<file path="src/rtl/display_pkg.sv">
// Shared types, width helpers and timing defaults
// for the display mode multiplexer.
package display_pkg;

  typedef enum logic {
    SHOW  = 1'b0,
    BLANK = 1'b1
  } disp_state_e;

  localparam int DEF_NUM_MODES    = 8;
  localparam int DEF_SEG_W        = 8;
  localparam int DEF_DIG_W        = 8;
  localparam int DEF_DEB_CYCLES   = 1000000;
  localparam int DEF_BLANK_CYCLES = 4;
  localparam int DEF_AUTO_CYCLES  = 100000000;

  function automatic int mode_w(input int n);
    return (n > 2) ? $clog2(n) : 1;
  endfunction

  // Width of a counter that must hold 0..n-1.
  function automatic int cnt_w(input int n);
    return (n > 2) ? $clog2(n) : 1;
  endfunction

endpackage

</file>
<file path="src/rtl/btn_debounce.sv">
// Two-flop synchroniser plus level debouncer for one
// raw button, emitting a one-cycle pulse per press.
module btn_debounce
  import display_pkg::*;
#(
  parameter int DEB_CYCLES = DEF_DEB_CYCLES
) (
  input  logic clk,
  input  logic rst_n,
  input  logic btn_i,
  output logic rise_o
);

  localparam int CW = cnt_w(DEB_CYCLES);
  localparam logic [CW-1:0] CMAX = CW'(DEB_CYCLES - 1);

  logic          sync1_q;
  logic          sync2_q;
  logic          level_q;
  logic          level_d;
  logic          armed_q;
  logic          armed_d;
  logic          rise_q;
  logic          rise_d;
  logic [CW-1:0] cnt_q;
  logic [CW-1:0] cnt_d;

  // Pressing is only honoured once the synchronised
  // input has been seen low, so a held button at reset
  // needs a release before it can step.
  always_comb begin
    level_d = level_q;
    cnt_d   = '0;
    rise_d  = 1'b0;
    armed_d = armed_q | ~sync2_q;
    if (sync2_q != level_q) begin
      if (cnt_q == CMAX) begin
        level_d = sync2_q;
        rise_d  = sync2_q & armed_q;
      end else begin
        cnt_d = cnt_q + CW'(1);
      end
    end
  end

  always_ff @(posedge clk or negedge rst_n) begin
    if (!rst_n) begin
      sync1_q <= 1'b1;
      sync2_q <= 1'b1;
      level_q <= 1'b0;
      armed_q <= 1'b0;
      rise_q  <= 1'b0;
      cnt_q   <= '0;
    end else begin
      sync1_q <= btn_i;
      sync2_q <= sync1_q;
      level_q <= level_d;
      armed_q <= armed_d;
      rise_q  <= rise_d;
      cnt_q   <= cnt_d;
    end
  end

  assign rise_o = rise_q;

endmodule

</file>
<file path="src/rtl/display_mode_mux.sv">
// Selects one of NUM_MODES display channels via buttons,
// idle auto-advance and channel enables, with blanking.
module display_mode_mux
  import display_pkg::*;
#(
  parameter int NUM_MODES    = DEF_NUM_MODES,
  parameter int SEG_W        = DEF_SEG_W,
  parameter int DIG_W        = DEF_DIG_W,
  parameter int DEB_CYCLES   = DEF_DEB_CYCLES,
  parameter int BLANK_CYCLES = DEF_BLANK_CYCLES,
  parameter int AUTO_CYCLES  = DEF_AUTO_CYCLES
) (
  input  logic                         clk,
  input  logic                         rst_n,
  input  logic                         btn_left,
  input  logic                         btn_right,
  input  logic                         lock,
  input  logic                         auto_en,
  input  logic [NUM_MODES-1:0]         chan_en,
  input  logic [NUM_MODES*SEG_W-1:0]   chan_seg,
  input  logic [NUM_MODES*DIG_W-1:0]   chan_dig,
  output logic [mode_w(NUM_MODES)-1:0] mode,
  output logic [SEG_W-1:0]             seg,
  output logic [DIG_W-1:0]             dig,
  output logic                         mode_chg
);

  localparam int MODE_W = mode_w(NUM_MODES);
  localparam int IW     = cnt_w(AUTO_CYCLES);
  localparam int BW     = cnt_w(BLANK_CYCLES);
  localparam logic [IW-1:0] IMAX = IW'(AUTO_CYCLES - 1);
  localparam logic [BW-1:0] BMAX =
    BW'((BLANK_CYCLES > 0) ? BLANK_CYCLES - 1 : 0);

  logic              step_l;
  logic              step_r;

  disp_state_e       state_q;
  disp_state_e       state_d;
  logic [MODE_W-1:0] mode_q;
  logic [MODE_W-1:0] mode_d;
  logic [BW-1:0]     blank_q;
  logic [BW-1:0]     blank_d;
  logic [IW-1:0]     idle_q;
  logic [IW-1:0]     idle_d;
  logic              upd_q;
  logic              upd_d;
  logic              chg_q;
  logic              chg_d;
  logic [SEG_W-1:0]  seg_q;
  logic [SEG_W-1:0]  seg_d;
  logic [DIG_W-1:0]  dig_q;
  logic [DIG_W-1:0]  dig_d;

  logic              any_en;
  logic              show;
  logic              forced;
  logic              btn_ok;
  logic              auto_req;
  logic              accept;
  logic              go_right;
  logic              changed;
  logic [MODE_W-1:0] target;

  btn_debounce #(
    .DEB_CYCLES(DEB_CYCLES)
  ) u_deb_left (
    .clk   (clk),
    .rst_n (rst_n),
    .btn_i (btn_left),
    .rise_o(step_l)
  );

  btn_debounce #(
    .DEB_CYCLES(DEB_CYCLES)
  ) u_deb_right (
    .clk   (clk),
    .rst_n (rst_n),
    .btn_i (btn_right),
    .rise_o(step_r)
  );

  // Nearest enabled channel in the given direction,
  // or cur itself when no other channel is enabled.
  function automatic logic [MODE_W-1:0] find_next(
    input logic [MODE_W-1:0]    cur,
    input logic                 right,
    input logic [NUM_MODES-1:0] en
  );
    logic [MODE_W-1:0] res;
    logic              hit;
    int                idx;
    res = cur;
    hit = 1'b0;
    for (int k = 1; k < NUM_MODES; k++) begin
      idx = right ? int'(cur) + k : int'(cur) - k;
      if (idx >= NUM_MODES) idx = idx - NUM_MODES;
      if (idx < 0) idx = idx + NUM_MODES;
      if (!hit && en[idx]) begin
        res = MODE_W'(idx);
        hit = 1'b1;
      end
    end
    return res;
  endfunction

  // Priority: skip off a disabled channel, then a single
  // button, then auto-advance.
  always_comb begin
    any_en   = |chan_en;
    show     = (state_q == SHOW);
    forced   = show & ~lock & any_en & ~chan_en[mode_q];
    btn_ok   = show & ~lock & (step_l ^ step_r);
    auto_req = show & auto_en & ~lock & (idle_q == IMAX);
    accept   = forced | btn_ok | auto_req;
    go_right = forced | ~btn_ok | step_r;
    target   = find_next(mode_q, go_right, chan_en);
    changed  = accept & (target != mode_q);
    mode_d   = changed ? target : mode_q;
    upd_d    = changed;
    chg_d    = upd_q;
  end

  always_comb begin
    state_d = state_q;
    blank_d = blank_q;
    unique case (state_q)
      SHOW: begin
        if (changed && BLANK_CYCLES > 0) begin
          state_d = BLANK;
          blank_d = '0;
        end
      end
      BLANK: begin
        if (blank_q == BMAX) begin
          state_d = SHOW;
          blank_d = '0;
        end else begin
          blank_d = blank_q + BW'(1);
        end
      end
    endcase
  end

  // Idle time is frozen while blanking.
  always_comb begin
    idle_d = idle_q;
    if (!auto_en || lock || accept) begin
      idle_d = '0;
    end else if (show) begin
      idle_d = idle_q + IW'(1);
    end
  end

  always_comb begin
    seg_d = '0;
    dig_d = '0;
    if (state_d == SHOW && any_en) begin
      seg_d = chan_seg[int'(mode_d)*SEG_W +: SEG_W];
      dig_d = chan_dig[int'(mode_d)*DIG_W +: DIG_W];
    end
  end

  always_ff @(posedge clk or negedge rst_n) begin
    if (!rst_n) begin
      state_q <= SHOW;
      mode_q  <= '0;
      blank_q <= '0;
      idle_q  <= '0;
      upd_q   <= 1'b0;
      chg_q   <= 1'b0;
      seg_q   <= '0;
      dig_q   <= '0;
    end else begin
      state_q <= state_d;
      mode_q  <= mode_d;
      blank_q <= blank_d;
      idle_q  <= idle_d;
      upd_q   <= upd_d;
      chg_q   <= chg_d;
      seg_q   <= seg_d;
      dig_q   <= dig_d;
    end
  end

  assign mode     = mode_q;
  assign seg      = seg_q;
  assign dig      = dig_q;
  assign mode_chg = chg_q;

endmodule

</file>
<file path="config.mk">
export PLATFORM = asap7
export DESIGN_NAME = display_mode_mux
export DESIGN_NICKNAME = d
export VERILOG_FILES = /design/src/rtl/display_pkg.sv /design/src/rtl/btn_debounce.sv /design/src/rtl/display_mode_mux.sv
export SDC_FILE = /design/constraint.sdc
export NUM_CORES = 1
export LEC_CHECK = 0
export BUFFER_PORTS_ARGS = -buffer_cell BUFx2_ASAP7_75t_R
export CAP_MARGIN = 20
export CELL_PAD_IN_SITES_DETAIL_PLACEMENT = 0
export CELL_PAD_IN_SITES_GLOBAL_PLACEMENT = 1
export CORE_MARGIN = 0.75
export CORE_UTILIZATION = 45
export CORNER = BC
export DETAILED_ROUTE_END_ITERATION = 7
export PLACE_DENSITY_LB_ADDON = 0.15
export RECOVER_POWER = 100
export SYNTH_ARGS = -nofsm -noshare
export SYNTH_HDL_FRONTEND = slang
export SYNTH_SLANG_ARGS = --single-unit
</file>
<file path="constraint.sdc">
# times in ps, capacitances in fF
create_clock -name clk -period 600 [get_ports clk]
set_input_delay 120 -clock clk [delete_from_list [all_inputs] [get_ports clk]]
set_output_delay 120 -clock clk [all_outputs]
set_load 2 [all_outputs]
</file>
Yosys cells after proc, flatten, opt, wreduce, memory -nomap -nowiden
Cells that the tools add are included.
{ "word_totals": {"mem_bits_rw": 0, "romBits": 0, "inputBits": 142, "register_bits": 101, "memories": 0, "word_cells": 204, "latch_bits": 0} }
{ "op_classes": {"multipliers": 0, "addsub": 32, "shifts": 2, "bitwise_logic": 24, "eq_ne": 9, "reduce_logical": 19, "div_mod_pow": 0, "order_cmp": 22, "n_mux": 76} }
{ "ops": {"columns": ["op", "count"], "rows": [
  ["two-way mux 32 bit", 21],
  ["adder 32 x 5 -> 32 bit (second input constant)", 7],
  [">= comparator 32 x 5 -> 1 bit (second input constant)", 7],
  ["< comparator 32 x 1 -> 1 bit (second input constant)", 7],
  ["< comparator 32 x 5 -> 1 bit (second input constant)", 7],
  ["subtractor 32 x 5 -> 32 bit (second input constant)", 7],
  ["indexed part select 64 x 7 -> 8 bit", 2],
  ["two-way mux 20 bit", 4],
  ["two-way mux 27 bit", 2],
  ["adder 20 x 1 -> 20 bit (second input constant)", 2],
  ["== test 20 bit (second input constant)", 2],
  ["adder 27 x 1 -> 27 bit (second input constant)", 1],
  ["== test 27 bit (second input constant)", 1],
  ["two-way mux 1 bit", 27],
  ["binary-select mux 1 bit (select 3 bit)", 8],
  ["two-way mux 3 bit", 8],
  ["adder 3 x 3 -> 4 bit (second input constant)", 4],
  ["two-way mux 8 bit", 2],
  ["subtractor 3 x 3 -> 4 bit (second input constant)", 4],
  ["bitwise AND 1 bit", 10],
  ["adder 3 x 2 -> 4 bit (second input constant)", 2],
  ["OR reduction 8 bit", 1],
  ["subtractor 3 x 2 -> 4 bit (second input constant)", 2],
  ["logical AND 1 bit", 7],
  ["18 further kinds", 39]
]} }

Depth between registers and ports, before layout
Gate-level depths: netlist of run 1.
{ "logic_depth": {"ltp_word": 40, "ltp_mapped": 20} }

Hierarchy
From an unflattened synthesis of run 1, not the netlist that was laid out.
{ "hier_totals": {"hier_cells": 905, "hier_area_um2": 117.077} }
{ "modules_own_cells": {"columns": ["mod", "n_inst", "area_per_inst_um2", "cells_per_inst"], "rows": [
  ["display_mode_mux", 1, 79.169, 659],
  ["btn_debounce", 2, 18.954, 123]
]} }

Worst setup path before layout of run 1
Ideal clock, no wire load.
{ "synth_path": {"kind": "input to register", "startpoint": "input chan_en[4]", "endpoint": "register dig_q[3] (netlist: dig[3])", "path_stages": 18, "arrival_ps": 506.2, "n_path_buf": 3, "required_time_ps": 585.2, "path_slack_ps": 79.0, "path_cell_list": "OR4x1 > OA211x2 > BUFx6f > OR3x1 > OA211x2 > OA211x2 > OA211x2 > BUFx6f > NAND2x1 > AND3x1 > AND3x4 > OA31x2 > XNOR2x2 > INVx3 > OR2x6 > BUFx6f > OA33x2 > AND3x2"} }
{ "synth_between": {"word_cells_on_any_way": 114} }
{ "synth_rtl": {"columns": ["item", "line", "rtl"], "rows": [
  ["start, declared", "display_mode_mux.sv:19", "input logic [NUM_MODES-1:0] chan_en,"],
  ["binary-select mux 1 bit (select 3 bit)", "display_mode_mux.sv:112", "forced = show & ~lock & any_en & ~chan_en[mode_q];"],
  ["two-way mux 1 bit (implied by the code)", "display_mode_mux.sv:112", null],
  ["NOT 1 bit", "display_mode_mux.sv:112", null],
  ["bitwise AND 1 bit", "display_mode_mux.sv:112", null],
  ["OR 1 bit (2 in a row)", "display_mode_mux.sv:116", "go_right = forced | ~btn_ok | step_r;"],
  ["two-way mux 32 bit", "display_mode_mux.sv:96", "idx = right ? int'(cur) + k : int'(cur) - k;"],
  ["subtractor 32 x 5 -> 32 bit / >= comparator 32 x 5 -> 1 bit (equally long branches)", "display_mode_mux.sv:97", "if (idx >= NUM_MODES) idx = idx - NUM_MODES;"],
  ["two-way mux 32 bit", "display_mode_mux.sv:97", null],
  ["[... 23 more ...]", null, null],
  ["two-way mux 3 bit", "display_mode_mux.sv:99", "if (!hit && en[idx]) begin"],
  ["!= test 3 bit", "display_mode_mux.sv:118", "changed = accept & (target != mode_q);"],
  ["bitwise AND 1 bit", "display_mode_mux.sv:118", null],
  ["two-way mux 3 bit (*)", "display_mode_mux.sv:119", "mode_d = changed ? target : mode_q;"],
  ["via mode_d[0]", "display_mode_mux.sv:41", "logic [MODE_W-1:0] mode_d;"],
  ["indexed part select 64 x 7 -> 8 bit (*)", "display_mode_mux.sv:160", "dig_d = chan_dig[int'(mode_d)*DIG_W +: DIG_W];"],
  ["two-way mux 8 bit (*)", "display_mode_mux.sv:158", "if (state_d == SHOW && any_en) begin"],
  ["via dig_d[3]", "display_mode_mux.sv:53", "logic [DIG_W-1:0] dig_d;"],
  ["end signal, assigned", "display_mode_mux.sv:182", "dig_q <= dig_d;"],
  ["end, declared", "display_mode_mux.sv:52", "logic [DIG_W-1:0] dig_q;"]
]} }
Mark *: on every way through the listed nets, which the timed path passes. The rest lies on a longest branch. The select of a mux whose other input is x is not followed.
A chain may end at the register's enable or synchronous reset.

Final worst setup path of run 1
{ "layout_path": {"startpoint": "register mode_q[1] (netlist: mode[1])", "endpoint": "register seg_q[5] (netlist: seg[5])"} }
{ "layout_between": {"elab_chain_len": 40, "word_cells_on_any_way": 126} }
{ "layout_rtl": {"columns": ["item", "line", "rtl"], "rows": [
  ["start, declared", "display_mode_mux.sv:40", "logic [MODE_W-1:0] mode_q;"],
  ["start signal, assigned", "display_mode_mux.sv:176", "mode_q <= mode_d;"],
  ["branches (longest 39 deep; another with subtractor 32 x 5 -> 32 bit)", null, null],
  ["two-way mux 8 bit (*)", "display_mode_mux.sv:158", null],
  ["via seg_d[5]", "display_mode_mux.sv:51", "logic [SEG_W-1:0] seg_d;"],
  ["end signal, assigned", "display_mode_mux.sv:181", "seg_q <= seg_d;"],
  ["end, declared", "display_mode_mux.sv:50", "logic [SEG_W-1:0] seg_q;"]
]} }
Mark *: on every way through the listed nets, which the timed path passes. The select of a mux whose other input is x is not followed.

==> results of run 1 <==
==> power breakdown <==
group          switching (µW)  internal, µW  total (µW)
logic                     626           591        1220
registers                21.9           211         233
clock network            99.9          57.9         158
==> metrics by stage <==
stage / area (µm²) / utilization / setup WS [ps] / std cells / power, µW
6_report: 135 / 0.531 / 41.8 / 1244 / 1610
5_1_grt: 135 / 0.531 / 22.1 / 1244 / 1670
2_1_floorplan: 120 / - / 79.0 / 979 / 1340
3_3_place_gp: 133 / 0.521 / 30.7 / 1228 / 1450
3_5_place_dp: 133 / 0.521 / 32.5 / 1228 / 1450
4_1_cts: 135 / 0.531 / 67.9 / 1244 / 1610
==> kinds of logic (layout without fill, tap and decap cells) <==
| logic type | count (synthesis) | after routing | synth area share |
|---|---|---|---|
| other cells | 1 | 101 | 0.000378 |
| flops | 101 | 101 | 0.331 |
| compound gates | 158 | 158 | 0.185 |
| buf+inv | 105 | 252 | 0.0573 |
| xor+xnor | 25 | 25 | 0.0347 |
| simple gates | 489 | 489 | 0.392 |
==> area by class of cell <==
class	count	area [µm²]
clock buffer	10	1.15
clock inverter	6	1.55
fill	1415	119
inverter	61	2.67
multi-input combinational	672	70.7
sequential	101	38.3
tap	118	3.44
tie	101	4.42
timing repair buffer	175	13.1
==> per-layer routing <==
metal	global-route usage	share of wire	up-vias	wire length, µm
M1	-	-	3497	-
M2	0.258	0.40	5053	1080
M3	0.198	0.46	487	1230
M4	0.0196	0.077	136	207
M5	0.0440	0.061	2	163
M6	0	0	0	0
M7	0	0	-	0
==> worst paths after layout <==
check	to	startpoint
min in group asynchronous	u_deb_right.cnt_q[6]	rst_n
max in group asynchronous	dig[2]	rst_n
worst min-delay path	mode_chg	chg_d
worst max-delay path	seg[5]	mode[1]
worst min register to register	mode_chg	chg_d
worst max register to register	seg[5]	mode[1]
==> sequential cells by signal, indices dropped and copies added (netlist names), 2 cells and up <==
| signal | flops |
|---|---|
| mode | 3 |
| u_deb_left.cnt_q | 20 |
| idle_q | 27 |
| dig | 8 |
| u_deb_right.cnt_q | 20 |
| seg | 8 |
| blank_q | 2 |
==> cell usage in the layout, fill, tap and decap left out, types with 13 or more instances in the layout <==
cell type,n
AND2x2_ASAP7_75t_R,171
AND3x1_ASAP7_75t_R,75
AO21x1_ASAP7_75t_R,19
BUFx2_ASAP7_75t_R,162
DFFASRHQNx1_ASAP7_75t_R,101
INVx1_ASAP7_75t_R,61
NAND2x1_ASAP7_75t_R,76
NOR2x1_ASAP7_75t_R,13
OA211x2_ASAP7_75t_R,23
OA33x2_ASAP7_75t_R,32
OAI21x1_ASAP7_75t_R,18
OR2x2_ASAP7_75t_R,29
OR3x1_ASAP7_75t_R,50
OR4x1_ASAP7_75t_R,21
TIEHIx1_ASAP7_75t_R,101
XOR2x2_ASAP7_75t_R,20
==> worst register-to-register path, stage by stage, from the launching register on <==
cell	delay (ps)
DFFASRHQNx1_ASAP7_75t_R	49
INVx1_ASAP7_75t_R	49
AOI211x1_ASAP7_75t_R	64
AOI211x1_ASAP7_75t_R	22
BUFx3_ASAP7_75t_R	26
NAND2x1_ASAP7_75t_R	19
AOI211x1_ASAP7_75t_R	27
AOI211x1_ASAP7_75t_R	28
AOI22x1_ASAP7_75t_R	29
NOR3x1_ASAP7_75t_R	28
OR4x1_ASAP7_75t_R	37
NAND2x1_ASAP7_75t_R	14
AO22x1_ASAP7_75t_R	19
BUFx3_ASAP7_75t_R	47
AND2x2_ASAP7_75t_R	48
OA33x2_ASAP7_75t_R	19
AND3x2_ASAP7_75t_R	20
==> summary.md, run 1 <==
Yosys
* 116 µm² — area of the mapped netlist
* 1 — Synth warnings
* DFFASRHQNx1_ASAP7_75t_R — main flop type after synthesis
* DFFASRHQNx1_ASAP7_75t_R — largest area contributor in the synthesized netlist
* AND2x2_ASAP7_75t_R — cell with the most instances after synthesis
* 1.00 — Synth async-reset ratio
* 879 — gate count after technology mapping
* 101 — number of synthesized register bits
* 0.132 µm² — mean area per synthesized cell
* AND2x2_ASAP7_75t_R, DFFASRHQNx1_ASAP7_75t_R, NAND2x1_ASAP7_75t_R, AND3x1_ASAP7_75t_R, INVx1_ASAP7_75t_R — most common library cells after synthesis
* DFFASRHQNx1_ASAP7_75t_R, AND2x2_ASAP7_75t_R, NAND2x1_ASAP7_75t_R, AND3x1_ASAP7_75t_R, OA33x2_ASAP7_75t_R — cell types occupying the most area after synthesis
* 48 — number of library cell types mapped by synthesis
* 0.331 — register area share after synthesis
* 0.331 — share of the synthesized area in the top cell type

Layout
* 0.464 — layout cell share with drive strength beyond 1
* 1263 — Total Nets Final
* 17.0% — area added between synthesis and finish
* 0 — Diodes inserted

Routing
* 0 — number of nets with antenna violations after detailed routing
* 7.38 — via density per instance
* 2680 µm — total wire length after detailed routing
* 9175 — via count
* 2.15 µm — final routed wire length divided by cell count
* 0 — post-detailed-route DRC marker count
* 236 — number of DRC violations after detailed-routing iteration 0
* 3 — number of detailed-routing iterations run before antenna repair

Critical path
* 64 — largest driver fanout on the critical path
* 62 ps — peak per-stage delay on the critical path
* 16 — number of cells on the critical path
* register to register — kind of critical path
* AOI211x1_ASAP7_75t_R — slowest stage cell on the critical path
* compound AO/OA/AOI/OAI gates — cell family contributing the most delay on the critical path
* register — kind of start point of the critical path
* 638 ps — worst endpoint required time
* 3 — buffer and inverter count on the worst path
* 16 — length in cells of the worst reg-to-reg path
* AOI211x1_ASAP7_75t_R — Crit path top cell by count
* 42 ps — minimum setup slack among reg-to-reg paths
* register — Setup crit end kind
* INVx1 > AOI211x1 > AOI211x1 > BUFx3 > NAND2x1 > AOI211x1 > AOI211x1 > AOI22x1 > NOR3x1 > OR4x1 > NAND2x1 > AO22x1 > BUFx3 > AND2x2 > OA33x2 > AND3x2 — ordered cell list for the critical path
* 597 ps — Data arrival, critical path

Floorplanning
* 307 µm² — Die Footprint
* 0.454 — initial cell density of the core
* 17.5 µm — die width
* 255 µm² — standard cell core area
* 162 — I/O pin cnt
* 17.5 µm — die span in y
* 59 — standard-cell row count

Timing
* 0.930 — final cycle utilization of the critical path
* false — unrepaired setup endpoints after global routing
* 1790 MHz — maximum operating frequency
* 7.07 ps — final setup skew
* 237 ps — Slew @ Worst Pin
* 0 — max-slew violation count
* 0 — number of failing setup endpoints in the final timing report
* 0 — Final Hold Viols
* 0 ps — Post-Route Setup TNS
* 0.259 — worst slew slack as a fraction of its limit
* 558 ps — post-layout minimum cycle time
* 31.2 ps — hold slack

Pwr
* 11900 mW/mm² — power density relative to cell area
* 0.0734 µW — leakage power of the design
* 6.39 mV — Peak VDD IR

Status
* completed — result of the run

Global route
* 67 — pin count of the biggest net entering global routing
* 0 — remaining global-route overflow
* 4170 µm — wire length of the first global-routing pass
* 0.105 — total routing usage reported by global routing
* 8363 — number of global-route vias before repair

Worst hold path
* 1 — hold path depth
* register to register — HP Class

Clock network
* 0 — setup repair bufs after CTS
* built — CTS tree
* BUFx4_ASAP7_75t_R — CTS Root Buffer Type
* 0 — number of resized instances in the post-cts repair step
* 2 — Clock Path Buffers
* 24 ps — Reg clk slew, reported paths
* 9 — number of buffers created by CTS
* 3 — H-tree levels
* 54 ps — Clk Latency, worst-skew pair
* 0 — cts hold-fix bufs
* 101 — number of sinks handled by clock tree synthesis

Place
* 2020 µm — HPWL after detailed placement
* 0.593 — RD Place Congestion
* 161 — number of I/O port buffers

Flow run
* 0 — number of max-capacitance violations reported

Power figures use the tool's default switching activity.
==> inputs of run 2 (changes only) <==
- CTS_BUF_LIST: unset -> BUFx8_ASAP7_75t_R BUFx16f_ASAP7_75t_R
- PLACE_DENSITY_LB_ADDON: 0.15 -> 0.1
==> run 2 against run 1 <==
Compared with the run above:
- wire length down 0.56%
- count of clock-buffer cells in the layout unchanged
- total power up 1.2%
- via count is 1.3% lower
- clock skew down 1.4 ps
- global-route usage up 0.053 points
- clock power rose by 18%
- largest power group unchanged
- largest cell class unchanged
- critical path depth unchanged
- register-to-register slack worse by 11 ps
- sequential share of layout area barely moved
==> summary.md, run 2 (same netlist as run 1, synthesis figures left out) <==
Clock network
* BUFx8_ASAP7_75t_R — CTS Root Buffer Type
* 46 ps — Clk Latency, worst-skew pair, -7 ps
* 101 — number of sinks handled by clock tree synthesis, unchanged
* 2 — Clock Path Buffers, unchanged
* 0 — setup repair bufs after CTS, unchanged
* 0 — cts hold-fix bufs, unchanged
* 17 ps — Reg clk slew, reported paths, -7 ps
* 0 — number of resized instances in the post-cts repair step, unchanged
* 3 — H-tree levels, unchanged
* built — CTS tree
* 9 — number of buffers created by CTS, unchanged

Routing
* 0 — number of nets with antenna violations after detailed routing, unchanged
* 189 — number of DRC violations after detailed-routing iteration 0, -20%
* 9057 — via count, -1.3%
* 4 — number of detailed-routing iterations run before antenna repair, +1
* 0 — post-detailed-route DRC marker count, unchanged
* 2670 µm — total wire length after detailed routing, -0.56%
* 2.15 µm — final routed wire length divided by cell count, -0.16%
* 7.31 — via density per instance, -0.89%

Timing
* 1760 MHz — maximum operating frequency, -2.0%
* false — unrepaired setup endpoints after global routing
* 0.949 — final cycle utilization of the critical path, +0.0188
* 211 ps — Slew @ Worst Pin, -26.0 ps
* 0 — max-slew violation count, unchanged
* 0.340 — worst slew slack as a fraction of its limit, +0.0813
* 5.65 ps — final setup skew, -1.43 ps
* 30.5 ps — min setup slack post-route, -11.3 ps
* 0 ps — Post-Route Setup TNS, unchanged
* 569 ps — post-layout minimum cycle time, +11.3 ps
* 0 — number of failing setup endpoints in the final timing report, unchanged
* 0 — Final Hold Viols, unchanged

Floorplanning
* 307 µm² — Die Footprint, unchanged
* 59 — standard-cell row count, unchanged
* 162 — I/O pin cnt, unchanged
* 17.5 µm — die width, unchanged
* 255 µm² — standard cell core area, unchanged
* 17.5 µm — die span in y, unchanged
* 0.454 — initial cell density of the core, unchanged

Worst hold path
* register to register — HP Class

Status
* completed — result of the run

Layout
* 1401 — number of fill cells in the layout, -0.99%
* 0.462 — layout cell share with drive strength beyond 1, -0.00239
* idle_q: 27 flops, u_deb_left.cnt_q: 20 flops, u_deb_right.cnt_q: 20 flops — biggest registers after layout
* 16.8% — area added between synthesis and finish
* idle_q — register with the highest flop count
* 27 — max FFs per register, unchanged
* AND2x2_ASAP7_75t_R — most common cell after layout, fill and taps aside
* 1258 — Total Nets Final, -0.40%
* AND2x2_ASAP7_75t_R, BUFx2_ASAP7_75t_R, DFFASRHQNx1_ASAP7_75t_R, TIEHIx1_ASAP7_75t_R — commonest cells after routing, fill and taps aside
* 0 — Diodes inserted, unchanged

Global route
* 8408 — number of global-route vias before repair, +0.54%
* 0 — remaining global-route overflow, unchanged
* 65 — pin count of the biggest net entering global routing, -3.0%
* 0.106 — total routing usage reported by global routing, +0.000534
* 4190 µm — wire length of the first global-routing pass, +0.53%

Pwr
* 5.81 mV — Peak VDD IR, -9.1%
* 0.0734 µW — leakage power of the design, about the same
* 12000 mW/mm² — power density relative to cell area, +1.3%

Place
* 28.0 ps — pre-CTS setup slack, -4.45 ps
* 1990 µm — HPWL after detailed placement, -1.6%
* 0.587 — RD Place Congestion, -1.0%
* 161 — number of I/O port buffers, unchanged

Critical path
* register to register — kind of critical path
* 64 — largest driver fanout on the critical path, unchanged
* 601 ps — Data arrival, critical path, +5 ps
* register — Setup crit end kind
* register — kind of start point of the critical path
* 632 ps — worst endpoint required time, -7 ps

Flow run
* 0 — number of max-capacitance violations reported, unchanged

[run 2: layout make-up]
| cell class | count | area [µm²] | area share |
|---|---|---|---|
| Multi-Input combinational cell | 672 | 70.6 | 0.522 |
| Sequential cell | 101 | 38.3 | 0.283 |
| Timing Repair Buffer | 170 | 12.7 | 0.0938 |
| Tie cell | 101 | 4.42 | 0.0327 |
| Tap cell | 118 | 3.44 | 0.0255 |
| Inverter | 61 | 2.67 | 0.0198 |
| Clock buffer | 10 | 1.75 | 0.0130 |
| Clock inverter | 6 | 1.28 | 0.00950 |
[run 2: path summary, 6_finish.rpt]
kind	startpoint	to	slack, ps	cells after the start
min reg2reg	chg_d	mode_chg	31	1
max	mode[1]	seg[5]	31	16
min	chg_d	mode_chg	31	1
min in group asynchronous	rst_n	u_deb_right.cnt_q[11]	94	1
max reg2reg	mode[1]	seg[5]	31	16
max in group asynchronous	rst_n	mode_chg	367	2
[run 2: critical path, stage by stage (launching register included)]
cell	delay, ps
DFFASRHQNx1_ASAP7_75t_R	55
INVx1_ASAP7_75t_R	54
AOI211x1_ASAP7_75t_R	62
AOI211x1_ASAP7_75t_R	19
BUFx2_ASAP7_75t_R	31
AO21x1_ASAP7_75t_R	25
OA211x2_ASAP7_75t_R	23
OA211x2_ASAP7_75t_R	33
AO211x2_ASAP7_75t_R	28
NOR3x1_ASAP7_75t_R	17
OR4x1_ASAP7_75t_R	35
NAND2x1_ASAP7_75t_R	13
AO22x2_ASAP7_75t_R	17
BUFx3_ASAP7_75t_R	36
AND2x2_ASAP7_75t_R	30
OA33x2_ASAP7_75t_R	19
AND3x2_ASAP7_75t_R	20
[run 2: report_power, final]
part / internal (µW) / switching [µW]
Combinational: 587 / 618
Sequential: 212 / 23.6
Clock: 84.1 / 101
[run 2: per-layer routing]
layer | global-route usage | vias up | wire (µm)
M2 | 0.260 | 4925 | 1050
M3 | 0.196 | 517 | 1210
M1 | - | 3487 | -
M6 | 0 | 0 | 0
M4 | 0.0250 | 128 | 249
M7 | 0 | - | 0
M5 | 0.0418 | 0 | 157
[run 2: metrics by stage]
| stage | hold WS (ps) | utilization | power, µW | cell area (µm²) | instances |
|---|---|---|---|---|---|
| after floorplan | 30.8 | - | 1340 | 120 | 979 |
| after global placement | 31.0 | 0.519 | 1450 | 132 | 1223 |
| after detailed placement | 31.1 | 0.519 | 1440 | 132 | 1223 |
| after CTS | 31.1 | 0.531 | 1630 | 135 | 1239 |
| after global routing | 31.6 | 0.530 | 1690 | 135 | 1239 |
| final | 30.9 | 0.530 | 1630 | 135 | 1239 |
==> inputs of run 3 (changes only) <==
- RECOVER_POWER: 100 -> 50
==> run 3 against run 2 <==
Compared with the run above:
- sequential power hardly changed
- hold slack unchanged
- final cell count unchanged
- flip-flop and latch count stayed put
- clock power is essentially flat
- combinational power about the same
- sequential share of layout area hardly changed
- die area unchanged
- via count increased by 0.26%
- critical path depth did not move
- register-to-register slack improved by 13 ps
- critical endpoint is now seg[4]
==> summary.md, run 3 (same netlist as run 1, synthesis figures left out) <==
Critical path
* INVx1 > AO211x2 > OR3x1 > OA211x2 > OA211x2 > OA211x2 > NAND2x1 > AND3x1 > AND3x1 > NOR2x1 > AO22x2 > INVx1 > BUFx6f > AND2x2 > OA33x2 > AND3x2 — ordered cell list for the critical path
* register — Setup crit end kind
* simple AND/OR/NAND/NOR gates — cell family contributing the most delay on the critical path
* 44 ps — minimum setup slack among reg-to-reg paths, +13 ps
* register to register — kind of critical path
* 78 ps — peak per-stage delay on the critical path, +16 ps
* 588 ps — Data arrival, critical path, -13 ps
* OA211x2_ASAP7_75t_R — Crit path top cell by count
* 64 — largest driver fanout on the critical path, unchanged
* 632 ps — worst endpoint required time, about the same
* register — kind of start point of the critical path
* 3 — buffer and inverter count on the worst path, unchanged
* DFFASRHQNx1_ASAP7_75t_R — slowest stage cell on the critical path

Layout
* 1239 — number of standard cells in the final layout excluding fillers, unchanged
* 27 — max FFs per register, unchanged
* 0.465 — layout cell share with drive strength beyond 1, +0.00268
* 135 µm² — post-route standard cell area excluding fillers, +0.13%
* AND2x2_ASAP7_75t_R — most common cell after layout, fill and taps aside
* 1258 — Total Nets Final, unchanged
* 38.3 µm² — sequential cell area in the final layout, unchanged
* 17.0% — area added between synthesis and finish
* 0 — Diodes inserted, unchanged
* idle_q: 27 flops, u_deb_left.cnt_q: 20 flops, u_deb_right.cnt_q: 20 flops — biggest registers after layout
* AND2x2_ASAP7_75t_R, BUFx2_ASAP7_75t_R, DFFASRHQNx1_ASAP7_75t_R, TIEHIx1_ASAP7_75t_R, NAND2x1_ASAP7_75t_R — commonest cells after routing, fill and taps aside
* 70.7 µm² — total area of multi-input combinational cells, +0.17%
* idle_q — register with the highest flop count
* 1396 — number of fill cells in the layout, -0.36%

Routing
* 189 — number of DRC violations after detailed-routing iteration 0, unchanged
* 4 — number of detailed-routing iterations run before antenna repair, unchanged
* 0 — number of nets with antenna violations after detailed routing, unchanged
* 245 µm — M4 WL, -1.6%
* 1050 µm — post-route M2 wirelength, +0.48%
* 7.33 — via density per instance, +0.26%
* 1210 µm — M3 WL post-DR, about the same
* 9081 — via count, +0.26%
* 2670 µm — total wire length after detailed routing, unchanged
* 2.15 µm — final routed wire length divided by cell count, unchanged
* 0 — post-detailed-route DRC marker count, unchanged

Pwr
* 6.19 mV — Peak VDD IR, +6.7%
* 12100 mW/mm² — power density relative to cell area, +0.28%
* 0.0736 µW — leakage power of the design, +0.22%

Timing
* 0 ps — Post-Route Setup TNS, unchanged
* 0 — max-slew violation count, unchanged
* 5.49 ps — final setup skew, -0.152 ps
* 0 — Final Hold Viols, unchanged
* 43.6 ps — min setup slack post-route, +13.1 ps
* 0.927 — final cycle utilization of the critical path, -0.0218
* 30.9 ps — hold slack, unchanged
* false — unrepaired setup endpoints after global routing
* 1800 MHz — maximum operating frequency, +2.4%
* 556 ps — post-layout minimum cycle time, -13.1 ps
* 0.340 — worst slew slack as a fraction of its limit, about the same
* 0 — number of failing setup endpoints in the final timing report, unchanged
* 211 ps — Slew @ Worst Pin, +0.00780 ps

Worst hold path
* register to register — HP Class

Clock network
* 3 — H-tree levels, unchanged
* built — CTS tree
* 101 — number of sinks handled by clock tree synthesis, unchanged
* BUFx8_ASAP7_75t_R — CTS Root Buffer Type
* 17 ps — Reg clk slew, reported paths, about the same
* 2 — Clock Path Buffers, unchanged
* 0 — setup repair bufs after CTS, unchanged
* 0 — number of resized instances in the post-cts repair step, unchanged
* 0 — cts hold-fix bufs, unchanged
* 45 ps — Clk Latency, worst-skew pair, about the same
* 9 — number of buffers created by CTS, unchanged

Global route
* 8408 — number of global-route vias before repair, unchanged
* 0 — remaining global-route overflow, unchanged
* 0.106 — total routing usage reported by global routing, unchanged
* 4190 µm — wire length of the first global-routing pass, unchanged
* 65 — pin count of the biggest net entering global routing, unchanged

Floorplanning
* 307 µm² — Die Footprint, unchanged
* 255 µm² — standard cell core area, unchanged
* 17.5 µm — die span in y, unchanged
* 17.5 µm — die width, unchanged
* 0.454 — initial cell density of the core, unchanged
* 59 — standard-cell row count, unchanged
* 162 — I/O pin cnt, unchanged

Place
* 161 — number of I/O port buffers, unchanged
* 132 µm² — placed inst area, unchanged
* 0.587 — RD Place Congestion, unchanged
* 1223 — total instance count after detailed placement, unchanged
* 28.0 ps — pre-CTS setup slack, unchanged
* 1990 µm — HPWL after detailed placement, unchanged

Flow run
* 0 — number of max-capacitance violations reported, unchanged

Status
* completed — result of the run

==> run 3: report_power, final <==
part / switching [µW] / internal (µW)
clock: 101 / 84.1
combinational: 621 / 591
sequential: 23.8 / 212
==> run 3: cell type report <==
class / instances / area share
clock inverters: 6 / 0.00949
repair buffers: 170 / 0.0938
flip-flops and latches: 101 / 0.283
tie cells: 101 / 0.0327
multi-input cells: 672 / 0.523
clock buffers: 10 / 0.0129
inverters: 61 / 0.0201
well taps: 118 / 0.0254
==> run 3: routing by layer <==
metal,up-vias,track usage,share of wire
M6,0,0,0
M3,524,0.196,0.45
M1,3487,-,-
M7,-,0,0
M4,128,0.0250,0.092
M5,0,0.0418,0.059
M2,4942,0.260,0.39
==> run 3: worst paths after layout <==
check / start / endpoint / depth (start not counted)
max: mode[0] / seg[4] / 16
min reg2reg: chg_d / mode_chg / 1
max reg2reg: mode[0] / seg[4] / 16
max in group asynchronous: rst_n / mode_chg / 2
min in group asynchronous: rst_n / u_deb_right.cnt_q[11] / 1
min: chg_d / mode_chg / 1
==> run 3: per-stage QoR <==
stage                     power (µW)  utilization
after CTS                       1630        0.531
after detailed placement        1440        0.519
after floorplan                 1340            -
final                           1630        0.531
after global routing            1690        0.531
after global placement          1450        0.519
